**config.mk**
```make
export PLATFORM = ihp-sg13g2
export DESIGN_NAME = led_pwm_fader
export DESIGN_NICKNAME = d
export VERILOG_FILES = /design/src/rtl/led_pwm_fader.sv
export SDC_FILE = /design/constraint.sdc
export NUM_CORES = 1
export LEC_CHECK = 0
export ABC_AREA = 1
export BUFFER_PORTS_ARGS = -buffer_cell sg13g2_buf_2
export CORE_UTILIZATION = 40
export CTS_CLUSTER_DIAMETER = 150
export DETAILED_ROUTE_END_ITERATION = 12
export PLACE_DENSITY = 0.61
export SLEW_MARGIN = 15
export SYNTH_ARGS = -nofsm -noshare
export SYNTH_HDL_FRONTEND = slang
export SYNTH_SLANG_ARGS = --single-unit
```
**constraint.sdc**
```tcl
create_clock -name clk -period 2 [get_ports clk]
set_input_delay 0.4 -clock clk [delete_from_list [all_inputs] [get_ports clk]]
set_output_delay 0.4 -clock clk [all_outputs]
set_load 0.03 [all_outputs]
```
**src/rtl/led_pwm_fader.sv**
```systemverilog
// Eight-channel LED fader: each LED ramps linearly toward full-on or off, one step per tick, driven by PWM.
// Define LED_PWM_FADER_GAMMA_EN to square the brightness before the PWM compare (gamma correction).
module led_pwm_fader #(
  parameter int PWM_BITS = 8,
  parameter int TICK_DIV = 1024
) (
  input  logic                    clk,
  input  logic                    rst,
  input  logic                    pat_valid,
  input  logic [7:0]              pat_data,
  output logic                    pat_ready,
  output logic [7:0]              led,
  output logic                    dbg_fade,
  output logic [8*PWM_BITS-1:0]   dbg_bright
);

  localparam int DIV_W = (TICK_DIV > 1) ? $clog2(TICK_DIV) : 1;
  localparam logic [PWM_BITS-1:0] MAX      = '1;
  localparam logic [PWM_BITS-1:0] PWM_ONE  = PWM_BITS'(1);
  localparam logic [DIV_W-1:0]    DIV_ONE  = DIV_W'(1);
  localparam logic [DIV_W-1:0]    DIV_LAST = DIV_W'(TICK_DIV - 1);

  typedef enum logic {
    IDLE = 1'b0,
    FADE = 1'b1
  } state_e;

  state_e              state_q, state_d;
  logic [DIV_W-1:0]    div_q, div_d;
  logic [PWM_BITS-1:0] pwm_q, pwm_d;
  logic [PWM_BITS-1:0] bright_q [8];
  logic [PWM_BITS-1:0] bright_d [8];
  logic [PWM_BITS-1:0] tgt_q [8];
  logic [PWM_BITS-1:0] tgt_d [8];
  logic [PWM_BITS-1:0] cmp [8];
  logic [7:0]          led_q, led_d;
  logic                tick;
  logic                any_diff;
  logic                all_done;

  // Handshake: a pattern transfers on a rising edge where pat_valid && pat_ready.
  // pat_ready is high only in IDLE; an offer made during FADE simply waits.
  assign pat_ready = (state_q == IDLE);
  assign led       = led_q;
  assign dbg_fade  = (state_q == FADE);

  always_comb begin
    tick  = (div_q == DIV_LAST);
    div_d = tick ? '0 : div_q + DIV_ONE;
    pwm_d = pwm_q + PWM_ONE;
  end

`ifdef LED_PWM_FADER_GAMMA_EN
  logic [2*PWM_BITS-1:0] sq [8];
  always_comb begin
    for (int i = 0; i < 8; i++) begin
      sq[i]  = {{PWM_BITS{1'b0}}, bright_q[i]} * {{PWM_BITS{1'b0}}, bright_q[i]};
      cmp[i] = sq[i][2*PWM_BITS-1:PWM_BITS];
    end
  end
`else
  always_comb begin
    for (int i = 0; i < 8; i++) begin
      cmp[i] = bright_q[i];
    end
  end
`endif

  always_comb begin
    for (int i = 0; i < 8; i++) begin
      led_d[i]                           = (cmp[i] > pwm_q);
      dbg_bright[i*PWM_BITS +: PWM_BITS] = bright_q[i];
    end
  end

  always_comb begin
    state_d  = state_q;
    bright_d = bright_q;
    tgt_d    = tgt_q;
    any_diff = 1'b0;
    all_done = 1'b1;
    if (state_q == IDLE) begin
      if (pat_valid) begin
        for (int i = 0; i < 8; i++) begin
          tgt_d[i] = pat_data[i] ? MAX : '0;
          any_diff = any_diff | (tgt_d[i] != bright_q[i]);
        end
        if (any_diff) state_d = FADE;
      end
    end else begin
      if (tick) begin
        // Leave FADE on the very tick that lands the last channel on its target.
        for (int i = 0; i < 8; i++) begin
          if (bright_q[i] < tgt_q[i])      bright_d[i] = bright_q[i] + PWM_ONE;
          else if (bright_q[i] > tgt_q[i]) bright_d[i] = bright_q[i] - PWM_ONE;
          all_done = all_done & (bright_d[i] == tgt_q[i]);
        end
        if (all_done) state_d = IDLE;
      end
    end
  end

  always_ff @(posedge clk) begin
    if (rst) begin
      state_q <= IDLE;
      div_q   <= '0;
      pwm_q   <= '0;
      led_q   <= '0;
      for (int i = 0; i < 8; i++) begin
        bright_q[i] <= '0;
        tgt_q[i]    <= '0;
      end
    end else begin
      state_q <= state_d;
      div_q   <= div_d;
      pwm_q   <= pwm_d;
      led_q   <= led_d;
      for (int i = 0; i < 8; i++) begin
        bright_q[i] <= bright_d[i];
        tgt_q[i]    <= tgt_d[i];
      end
    end
  end

endmodule
```
==> results.txt, run 1 <==
The number of max-fanout violations in the final report came out at 1. The routed design uses 1690 microns of Metal4 wire. The area of the mapped netlist is 15600 sq um. The largest buffer count on any clock path came out at 2. The width of the die came out at 233 microns. Setup repair after global routing could not meet its margin everywhere.

The run finished, with violations left. The number of antenna cells inserted came out at 0. The worst endpoint required time came out at 2.18 ns. Net switching is 18.3% of the power. The clock reaches the later pin of the worst-skew pair after 0.31 ns. The number of hold buffers added after cts is 0.

For this run, design rule violations remaining after detail routing come to 0. The analysis attributes to net switching a power of 901 uW. The fraction of post-synthesis cell area in the top cell type by area came out at 31.0%. The total count of hold-check failures in the final report is 0.

The final reports fail on fanout limit. For the pin with the worst max-slew slack, the measured transition is 0.269 ns. The count of standard-cell rows is 51.

The detailed router put a total of 19400 microns of wire on Metal2. The final cell count without fillers is 1620. The flip-flop and latch count after synthesis is 99. The via count of the first global-routing pass came out at 9200.

The clock network fraction of design power came out at 38.1%. The maximum frequency from static timing analysis is 549 MHz. For the final database, setup skew stands at 0.0110 ns. The average routed wire per standard cell is 24.2 microns. Of the synthesized area, sequential elements account for 31.0%.

The fraction of layout cells with a size suffix above 1 is 10.8%. The proportion of power drawn by flip-flops and latches is 55.5%. The number of port buffers is 84. The worst path arrival time is 2.00 ns.

The maximum fanout along the worst path came out at 8. The via count of the routed design came out at 9531. For this floorplan the total number of well-tap instances is 0. The floorplan step set the die height to 233 microns. The DRC marker count from the first detailed-route iteration came out at 666. The global routing usage summed across all routing layers came out at 9.59%. The H-tree depth reported by CTS is 4. The master cell of the clock root buffer is buf_8. Power spread over the standard cell area amounts to 275 nW/um^2. The standard cell core area is 38000 sq um.

The CTS buffer count came out at 17. In the synthesized netlist the dominant register cell turns out to be dfrbpq_1. Measured against its own limit, the worst slew margin works out to 89.3%. The maximum ir drop on the vdd rail came out at 18.1 mV. In the final design database the tool counted 1620 nets. Setup violations remaining at the end of the flow were counted as 0. The detail route stage leaves a number of antenna-violating nets equal to 0. The internal portion of the total power is 4030 uW. The number of filler instances in the final layout is 2455. Each instance of the synthesized netlist takes up on average 11.3 sq um. The first-pass iteration count of the detailed router is 5. The clock sink total is 99. The congestion estimate from routability-driven global placement came to 0.491.

For this run the aggregate overflow at the end of global routing stands at 0. The shortest clock period the worst path allows after layout came out at 1.82 ns. The routed length on Metal3 came out at 18100 microns. The combinational share of power came out at 6.3%. The largest area contributor in the netlist is dfrbpq_1. The wire length after detailed routing is 39200 microns. The type of the worst min-delay path is input pin to flip-flop. The overall die area came out at 54100 sq um. The layout overhead on the synthesized area is 14.8%.

The max-slew violation count came to 0. The share of the clock period used by the worst path is 91.1%. In this run, placement finished with an instance count of 1585. The worst setup path is of the flip-flop to flip-flop kind. The cell count after synthesis is 1378.

STA classifies the critical path endpoint as a flip-flop. The initial antenna violation count was 0. The first global-routing pass estimated 60700 microns of wire.

The critical path launch point type is a flip-flop. The maximum number of pins on one net before global-route repair came out at 17. The HPWL after detailed placement is 31700 microns. The initial standard-cell utilization of the core came out at 41.1%. The synthesis warning total is 1. The synthesized netlist contains 32 unique library cells. Yosys attributes the largest share of cell area to dfrbpq_1 (31%), nand2_1 (14%), nor2_1 (7.9%). Summed over all cells, the static leakage comes to 1.31 uW. After detailed routing, the number of vias per cell comes to 5.88. TritonCTS built the clock tree. After clock tree synthesis, the clock-pin slew on the worst setup and hold paths is 0.03 ns. Across the run, the number of max-cap violations was 0.

After layout, the design draws a total of 4930 uW. During I/O placement, the number of pins put on the boundary was 85.
-- metrics by stage --
stage	setup TNS, ns	cell area, sq um	worst slack (ns)	util (%)	hold slack (ns)
detailed placement	0	17100	0.150	44.9	0.275
global route	-0.0343	17900	-0.0343	47.2	0.261
global placement	0	17100	0.168	44.9	0.273
floorplan	0	16300	0.371	-	0.258
finish	0	17900	0.179	47.2	0.281
CTS	0	17900	0.140	47.1	0.260
-- cells by family after synthesis --
logic type / synth area share [%]
AND/OR/NAND/NOR: 37.1
AO/OA/AOI/OAI: 18.3
buffers and inverters: 10.9
flip-flops: 31.0
XOR/XNOR: 2.60
other: 0.0464
-- Yosys cell counts (all sizes together) (19+ instances only) --
library cell / instances
a22oi: 24
nor3: 47
nor2: 194
o21ai: 127
nand2b: 19
nand2: 319
a21oi: 135
inv: 153
dfrbpq: 99
xnor2: 27
nor2b: 26
buf: 83
nand3: 81
-- metal layers --
metal | global-route usage, % | share of wire (%) | vias to the layer above
Metal5 | 0 | 0.010 | -
Metal2 | 23.0 | 49 | 4324
Metal3 | 16.0 | 46 | 265
Metal4 | 0.0321 | 4.3 | 2
Metal1 | - | - | 4940
-- area by class of cell --
class | count | area (sq um) | share of cell area, %
Multi-Input combinational cell | 1042 | 9060 | 50.5
Sequential cell | 99 | 4850 | 27.0
Timing Repair Buffer | 197 | 1630 | 9.06
Inverter | 153 | 860 | 4.79
Clock buffer | 17 | 749 | 4.18
Tie cell | 99 | 719 | 4.01
Clock inverter | 13 | 70.8 | 0.394
-- critical path, stage by stage (launching register included) --
cell,delay [ns]
dfrbpq_1,0.25
nor2_2,0.14
nand3_1,0.18
buf_1,0.12
nand2_1,0.04
nand2_1,0.07
o21ai_1,0.12
nand3_1,0.17
nor2_1,0.09
nand2_1,0.06
nor2b_1,0.08
nand3_1,0.10
nor3_2,0.08
nand3_1,0.08
nand2_1,0.06
a21oi_2,0.05
-- flip-flops by register name, summed over array words and instances, names as in the netlist --
signal and cells:
led 8, div_q 10, tgt_q 8, dbg_fade 1
pwm_q 8, dbg_bright 64
-- power by group through the flow --
stage                     Sequential (uW)  Combinational, uW  Clock [uW]
final                                2740                311        1880
after global routing                 2740                352        2010
after CTS                            2740                306        1920
after detailed placement             2760                305           0
after global placement               2760                305           0
after floorplan                      2750                216           0
-- final timing paths --
kind	start	endpoint	slack (ns)	depth (start not counted)
hold reg to reg	div_q[0]	div_q[0]	0.28	1
setup / recovery	dbg_bright[8]	dbg_fade	0.18	15
hold / removal	pat_data[1]	tgt_q[54]	0.28	3
setup reg to reg	dbg_bright[8]	dbg_fade	0.18	15
-- what timing repair did --
item / CTS / global route
resized for setup: 0 / 2
endpoints found under the setup margin: 0 / 8
setup buffers: 0 / 5
-- layout by cell type, fill, tap and decap left out --
| cell type | count |
|---|---|
| buf_2 | 91 |
| nor4_1 | 10 |
| or2_1 | 2 |
| nor2b_1 | 23 |
| a21oi_1 | 134 |
| nand3b_1 | 5 |
| nor2_1 | 170 |
| nor3_1 | 37 |
| inv_2 | 15 |
| a21o_1 | 4 |
| nor3_2 | 10 |
| a22oi_1 | 24 |
| tiehi | 99 |
| xnor2_1 | 27 |
| or3_1 | 1 |
| nand2b_1 | 19 |
| dfrbpq_1 | 99 |
| and2_1 | 1 |
| buf_8 | 2 |
| nor2_2 | 24 |
| nand4_1 | 8 |
| nand2_1 | 308 |
| o21ai_1 | 127 |
| inv_1 | 151 |
| a221oi_1 | 11 |
| nand2_2 | 11 |
| nor2b_2 | 3 |
| xor2_1 | 1 |
| a21oi_2 | 1 |
| buf_16 | 16 |
| buf_4 | 2 |
| buf_1 | 103 |
| nand3_1 | 81 |
(Power assumes the default switching activity.)
==> run 2, diff against run 1 <==
ABC_AREA = unset   (was 1)
ABC_CLOCK_PERIOD_IN_PS = 2000   (was unset)
SLEW_MARGIN = unset   (was 15)
==> run 2 against run 1 <==
The flow still finishes with violations (fanout limit). Combinational power fell by 8.0%. Critical path type unchanged. Synthesized cell count fell by 2.8%. Area after synthesis rose by 7.4%. Fmax rose by 0.97%. Total power fell by 0.20%.
==> results.txt, run 2 <==
The wire length after detailed routing came out at 42100 microns (was 39200 microns). The CTS buffer count is 17 (unchanged). The HPWL after detailed placement came to 33100 microns (was 31700 microns).

The most numerous cell in the Yosys netlist was nand2_1 (unchanged). The maximum number of pins on one net before global-route repair came out at 17 (unchanged). The number of cells on the worst hold path came out at 3 (unchanged). The number of endpoints failing setup at the final stage is 0 (unchanged). The clock transition at the register clock pins on the worst setup and hold paths after CTS is 0.03 ns (about the same). The total congestion overflow came out at 0 (unchanged). The sequential share of the synthesized area came out at 28.9% (was 31.0%).

The kind of cell adding the most delay to the critical path is simple AND/OR/NAND/NOR gates (unchanged). The number of hold buffers added after cts came out at 0 (unchanged). The maximum frequency from static timing analysis is 554 MHz (was 549 MHz). The global routing Metal3 resource utilization was 16.0% (about the same). Cell-by-cell listing of the critical path: and4_1 -> nand3_1 -> a22oi_1 -> nand4_1 -> nor4_1 -> a21oi_1 -> nor4_1 -> a21oi_2 (was nor2_2 -> nand3_1 -> buf_1 -> nand2_1 -> nand2_1 -> o21ai_1 -> nand3_1 -> nor2_1 -> nand2_1 -> nor2b_1 -> nand3_1 -> nor3_2 -> nand3_1 -> nand2_1 -> a21oi_2). The Metal4 layer usage reported by global route came out at 0.190% (was 0.0321%).

The critical path launch point type is a flip-flop (unchanged). The number of distinct library cell variants in the gate-level netlist after synthesis is 40 (was 32). The average routed wire per standard cell was 26.9 microns (was 24.2 microns). The slack of the worst reg-to-reg path came out at 0.20 ns (was 0.18 ns). The largest area contributor in the netlist was dfrbpq_1 (unchanged). The total negative slack for setup checks is 0 ns (unchanged). The overall die height is 240 microns (was 233 microns). The area of the mapped netlist came to 16800 sq um (was 15600 sq um).

The share of the clock period used by the worst path is 90.2% (was 91.1%). The layout overhead on the synthesized area is 12.3% (was 14.8%). The synthesis warning total is 1 (unchanged). The global-route wire length before repair is 65500 microns (was 60700 microns). The overall die area came to 57500 sq um (was 54100 sq um). The worst relative slew slack came to 85.8% (was 89.3%). The max-capacitance violation count is 0 (unchanged). The most common cell after layout, fill and taps aside is buf_1 (was nand2_1).

The worst-skew pair later-pin latency is 0.31 ns (about the same). The leading register cell type out of synthesis is dfrbpq_1 (unchanged). The source of the worst register-to-register timing path is dbg_bright[30] (was dbg_bright[8]). The total design power came out at 4920 uW (was 4930 uW). Ranking of synthesized cells by area: dfrbpq_1 (29%), a21oi_1 (7.2%), nand2_1 (6.5%) (was dfrbpq_1 (31%), nand2_1 (14%), nor2_1 (7.9%)). The width of the die is 240 microns (was 233 microns). The master cell of the clock root buffer is buf_8 (unchanged). The reg-to-reg endpoint was dbg_fade (unchanged). The setup clock skew after layout came out at 0.0154 ns (was 0.0110 ns). The number of port buffers came out at 84 (unchanged). The number of buffers added for setup after CTS is 0 (unchanged).

The peak-usage layer in the global routing report is Metal2 (unchanged). The via count of the first global-routing pass was 9917 (was 9200). The slew at the pin closest to its max-slew limit came out at 0.356 ns (was 0.269 ns). The area after detailed placement came out at 18000 sq um (was 17100 sq um).

The origin of the worst min-delay path is pat_data[6] (was pat_data[1]). The total count of hold-check failures in the final report is 0 (unchanged). Failing checks: fanout limit (unchanged). The worst endpoint required time came out at 2.17 ns (was 2.18 ns). The initial antenna violation count is 0 (unchanged).

The clock sink total is 99 (unchanged). The max-slew violation count is 0 (unchanged). The H-tree depth reported by CTS came out at 4 (unchanged). The via count of the routed design is 10245 (was 9531). The worst path arrival time came out at 1.98 ns (was 2.00 ns). RSZ-0062 raised after global routing: no (was yes). The number of top-level design ports came to 85 (unchanged).

The initial standard-cell utilization of the core came out at 41.0% (was 41.1%). The cell area power density came out at 261 nW/um^2 (was 275 nW/um^2). The remaining antenna violation count after routing is 0 (unchanged).

The worst-case reg-to-reg path depth is 8 (was 15). The count of standard-cell rows came to 53 (was 51). The global-route track usage on Metal2 is 22.9% (was 23.0%). The most numerous cell on the critical path is nor4_1. The total number of tap cells is 0 (unchanged).

Highest-count cells in the layout ignoring fill and taps: buf_1 (167), nand2_1 (151), a21oi_1 (133), nor2_1 (116), o21ai_1 (106) (was nand2_1 (308), nor2_1 (170), inv_1 (151), a21oi_1 (134), o21ai_1 (127)). The maximum fanout along the worst path came out at 8 (unchanged). The peak per-stage delay on the critical path is 0.29 ns (was 0.25 ns). The number of antenna cells inserted came out at 0 (unchanged). The endpoint type of the worst setup path is a flip-flop (unchanged). The largest buffer count on any clock path came out at 2 (unchanged).

The end point of the worst hold path is tgt_q[14] (was tgt_q[54]). The CTS tree is built (unchanged). The fraction of post-synthesis cell area in the top cell type by area is 28.9% (was 31.0%). The critical path start-end classification is flip-flop to flip-flop (unchanged). The number of buffer and inverter stages on the critical path came out at 0 (was 1).

The number of nets in the finished design came out at 1566 (was 1620). The number of instances resized during post-cts repair is 0 (unchanged). The fraction of layout cells with a size suffix above 1 is 8.11% (was 10.8%). The standard cell core area is 41000 sq um (was 38000 sq um).

Status: finished, violations left (unchanged). The flip-flop and latch count after synthesis is 99 (unchanged). The first-pass iteration count of the detailed router is 5 (unchanged). The maximum ir drop on the vdd rail came out at 5.04 mV (was 18.1 mV).

The leakage power figure was 1.43 uW (was 1.31 uW). The shortest clock period the worst path allows after layout came out at 1.80 ns (was 1.82 ns). The DRC marker count from the first detailed-route iteration is 674 (was 666). The global routing usage summed across all routing layers is 9.60% (was 9.59%). The via count normalized by instance count came out at 6.54 (was 5.88). The routability congestion estimate came out at 0.505 (was 0.491). The post-route cell area is 18900 sq um (was 17900 sq um). The worst-path cell with the longest stage delay is and4_1 (was dfrbpq_1). The cell count after synthesis is 1340 (was 1378).

The number of max-fanout violations in the final report is 1 (unchanged). The mean instance size in the synthesized netlist is 12.5 sq um (was 11.3 sq um). The number of flip-flops in the largest register came out at 64 (unchanged).

Most used standard cells in the synthesized netlist: nand2_1 (151), a21oi_1 (133), nor2_1 (116) (was nand2_1 (308), nor2_1 (170), inv_1 (139)). The type of the worst min-delay path was input pin to flip-flop (unchanged). The number of remaining DRC errors came to 0 (unchanged).
## run 2: cell count changes in the layout (fill, tap and decap cells not counted), moves of 23 or more
cell	change
buf_1	+64
nand2_1	-157
nand4_1	+29
a221oi_1	+29
nor2_2	-23
nor2_1	-54
inv_1	-77
## run 2: area by class of cell
class                           count  area (sq um)
Fill cell                        2631         22100
Multi-Input combinational cell   1020         10100
Sequential cell                    99          4850
Timing Repair Buffer              256          2020
Clock buffer                       17           749
Tie cell                           99           719
Inverter                           62           339
Clock inverter                     13          70.8
## run 2: worst max path at each step
stage	slack, ns	startpoint	depth (start not counted)	end
detailed placement	0.24	dbg_bright[1]	9	dbg_fade
global route	0.04	dbg_bright[2]	9	dbg_fade
floorplan	0.43	dbg_bright[31]	10	dbg_fade
global placement	0.25	dbg_bright[30]	8	dbg_fade
finish	0.20	dbg_bright[30]	8	dbg_fade
CTS	0.21	dbg_bright[30]	8	dbg_fade
## run 2: metal layers
layer	wire (microns)	share of wire, %
Metal2	20400	48
Metal3	20000	47
Metal4	1730	4.1
Metal5	43	0.10
## run 2: power breakdown
group / internal [uW] / switching (uW) / total, uW
clock network: 1220 / 673 / 1890
registers: 2710 / 25.3 / 2740
logic: 98.4 / 188 / 286
## run 2: cells by family after synthesis
| family | Yosys count | share of synthesized area (%) |
|---|---|---|
| flops | 99 | 28.9 |
| compound gates | 335 | 20.2 |
| buf+inv | 220 | 10.8 |
| xor+xnor | 39 | 3.37 |
| mux | 12 | 1.77 |
| other cells | 1 | 0.0432 |
| simple gates | 634 | 34.9 |
## run 2: tightest hold or removal path: stages
cell and delay [ns]:
buf_2 0.07, nand2_1 0.03, a21oi_1 0.05
## run 2: per-stage QoR
step                      cells  setup WS [ns]  utilization [%]  hold WS, ns
after floorplan            1438          0.426                -        0.279
after global placement     1536          0.248             44.0        0.297
after detailed placement   1536          0.237             44.0        0.312
after CTS                  1566          0.209             46.0        0.243
after global routing       1566         0.0431             46.0        0.237
final                      1566          0.196             46.0        0.275
==> run 3, diff against run 2 <==
PLACE_DENSITY = unset   (was 0.61)
==> run 3 against run 2 <==
The run still ends with fanout limit unresolved. Clock skew down 0.0075 ns. Non-clock buffer count down 3. Core utilization about the same. Sequential power hardly changed. Largest power group unchanged.
==> results.txt, run 3 (synthesis gave the netlist of run 2 again) <==
The overall die height came out at 240 microns (unchanged). The H-tree depth reported by CTS is 4 (unchanged). The standard cell core area came to 41000 sq um (unchanged).

The number of filler instances in the final layout is 2625 (was 2631). The initial antenna violation count came out at 0 (unchanged). Highest-count cells in the layout ignoring fill and taps: buf_1 (160), nand2_1 (151), a21oi_1 (133), nor2_1 (116), o21ai_1 (106) (was buf_1 (167), nand2_1 (151), a21oi_1 (133), nor2_1 (116), o21ai_1 (106)). The worst endpoint required time came out at 2.18 ns (was 2.17 ns). The worst-path cell with the longest stage delay is nor4_1 (was and4_1).

The launch point of the critical path is dbg_bright[39] (was dbg_bright[30]). The type of the worst min-delay path is input pin to flip-flop (unchanged). The source of the worst register-to-register timing path was dbg_bright[39] (was dbg_bright[30]). The fraction of layout cells with a size suffix above 1 came to 8.38% (was 8.11%).

The number of port buffers is 84 (unchanged). The final core utilization is 46.1% (was 46.0%). The largest buffer count on any clock path is 2 (unchanged).

The routed length on Metal3 is 19700 microns (was 20000 microns). The max-capacitance violation count was 0 (unchanged). The maximum frequency from static timing analysis came to 563 MHz (was 554 MHz). The number of cells on the worst hold path was 3 (unchanged). The shortest clock period the worst path allows after layout is 1.78 ns (was 1.80 ns). The initial standard-cell utilization of the core came out at 41.0% (unchanged). The origin of the worst min-delay path was pat_data[6] (unchanged). The worst-skew pair later-pin latency came to 0.31 ns (about the same). The worst hold slack came out at 0.288 ns (was 0.275 ns). Status: finished, violations left (unchanged). The global routing usage summed across all routing layers is 9.46% (was 9.60%). The total congestion overflow came out at 0 (unchanged). The total routed wire length on the Metal2 layer was 19300 microns (was 20400 microns).

The worst relative slew slack is 84.3% (was 85.8%). The Metal4 layer usage reported by global route came out at 0.137% (was 0.190%). The via count of the first global-routing pass was 10143 (was 9917).

The share of the clock period used by the worst path came out at 88.8% (was 90.2%). The cell area power density is 260 nW/um^2 (was 261 nW/um^2). The count of standard-cell rows came out at 53 (unchanged). The routability congestion estimate is 0.516 (was 0.505).

The slew at the pin closest to its max-slew limit is 0.394 ns (was 0.356 ns). The peak-usage layer in the global routing report is Metal2 (unchanged). The critical path launch point type is a flip-flop (unchanged).

Failing checks: fanout limit (unchanged). The DRC marker count from the first detailed-route iteration is 705 (was 674). The max-slew violation count is 0 (unchanged). The master cell of the clock root buffer is buf_8 (unchanged). The number of endpoints failing setup at the final stage is 0 (unchanged). The global-route wire length before repair is 65200 microns (was 65500 microns). The overall die area is 57500 sq um (unchanged).

The total negative slack for setup checks came out at 0 ns (unchanged). The setup clock skew after layout is 0.00790 ns (was 0.0154 ns). The most common cell after layout, fill and taps aside is buf_1 (unchanged). The worst path arrival time is 1.96 ns (was 1.98 ns).

Cell-by-cell listing of the critical path: buf_1 -> nor4_1 -> nand3_1 -> o21ai_1 -> nand4_1 -> nor4_1 -> nor2_1 -> nor4_1 -> a21oi_2 (was and4_1 -> nand3_1 -> a22oi_1 -> nand4_1 -> nor4_1 -> a21oi_1 -> nor4_1 -> a21oi_2). The critical path start-end classification is flip-flop to flip-flop (unchanged). The maximum ir drop on the vdd rail came out at 5.28 mV (was 5.04 mV).

The total number of tap cells is 0 (unchanged). The most numerous cell on the critical path was nor4_1 (unchanged). The leakage power figure came out at 1.44 uW (was 1.43 uW).

The number of flip-flops in the largest register was 64 (unchanged). The slack of the worst reg-to-reg path came out at 0.22 ns (was 0.20 ns). The number of antenna cells inserted came out at 0 (unchanged).

The total count of hold-check failures in the final report came out at 0 (unchanged). The global routing Metal3 resource utilization came out at 16.0% (about the same). The worst-case reg-to-reg path depth came out at 9 (was 8). The average routed wire per standard cell came out at 26.3 microns (was 26.9 microns). The peak per-stage delay on the critical path came out at 0.35 ns (was 0.29 ns). The maximum number of pins on one net before global-route repair came out at 17 (unchanged). The reg-to-reg endpoint is dbg_fade (unchanged).

The number of max-fanout violations in the final report was 1 (unchanged). The number of nets in the finished design came to 1563 (was 1566). The global-route track usage on Metal2 is 22.3% (was 22.9%). The clock transition at the register clock pins on the worst setup and hold paths after CTS is 0.03 ns (about the same). The via count normalized by instance count came to 6.58 (was 6.54). The number of hold buffers added after cts came out at 0 (unchanged). The number of top-level design ports is 85 (unchanged).

The remaining antenna violation count after routing came out at 0 (unchanged). The first-pass iteration count of the detailed router is 5 (unchanged). The wire length after detailed routing is 41200 microns (was 42100 microns).

The HPWL after detailed placement came out at 32800 microns (was 33100 microns). The maximum fanout along the worst path came out at 8 (unchanged). The layout overhead on the synthesized area came out at 12.3% (about the same). The CTS buffer count is 17 (unchanged). RSZ-0062 raised after global routing: no (unchanged).

The width of the die came out at 240 microns (unchanged). The CTS tree is built (unchanged). The clock sink total came out at 99 (unchanged).

The end point of the worst hold path was tgt_q[14] (unchanged). The via count of the routed design was 10284 (was 10245). The endpoint type of the worst setup path is a flip-flop (unchanged).

The number of buffers added for setup after CTS is 0 (unchanged). The wire length on Metal4 is 2120 microns (was 1730 microns). The number of remaining DRC errors came out at 0 (unchanged). The number of instances resized during post-cts repair is 0 (unchanged).
## run 3: changes by cell type in the layout (fill, tap and decap cells not counted)
cell / previous run / this run
buf_1: 167 / 160
buf_4: 0 / 3
buf_2: 89 / 90
## run 3: worst max-delay path, delay by kind of cell, from the launching register on
kind                   cells  cell delay [ns]
and+or+nand+nor            6             1.07
DFF                        1             0.25
buffers and inverters      1             0.18
AOI/OAI and AO/OA          2             0.16
## run 3: power breakdown
group	switching [uW]	internal (uW)
Sequential	22.3	2710
Clock	654	1220
Combinational	189	99.2
## run 3: area by class of cell
type / count / area, sq um / share of cell area [%]
timing repair buffer: 253 / 2020 / 10.7
multi-input combinational: 1020 / 10100 / 53.6
clock buffer: 17 / 749 / 3.97
tie: 99 / 719 / 3.81
clock inverter: 13 / 70.8 / 0.375
sequential: 99 / 4850 / 25.7
inverter: 62 / 339 / 1.80
## run 3: per-layer routing
metal   share of wire, %  vias to the layer above
Metal5              0.11                        -
Metal4               5.2                        6
Metal3                48                      356
Metal1                 -                     5137
Metal2                47                     4785
## run 3: stage by stage
stage	setup WS (ns)	cell area, sq um	total power, uW	cells
floorplan	0.426	17500	2960	1438
global placement	0.264	18000	3040	1533
detailed placement	0.286	18000	3040	1533
CTS	0.278	18900	4930	1563
global route	0.0275	18900	5060	1563
finish	0.224	18900	4900	1563
## run 3: how the worst max path moves through the flow
| stage | to | depth (start not counted) |
|---|---|---|
| after floorplan | dbg_fade | 10 |
| after global placement | dbg_fade | 8 |
| after detailed placement | dbg_fade | 8 |
| after CTS | dbg_fade | 8 |
| after global routing | dbg_fade | 9 |
| final | dbg_fade | 9 |
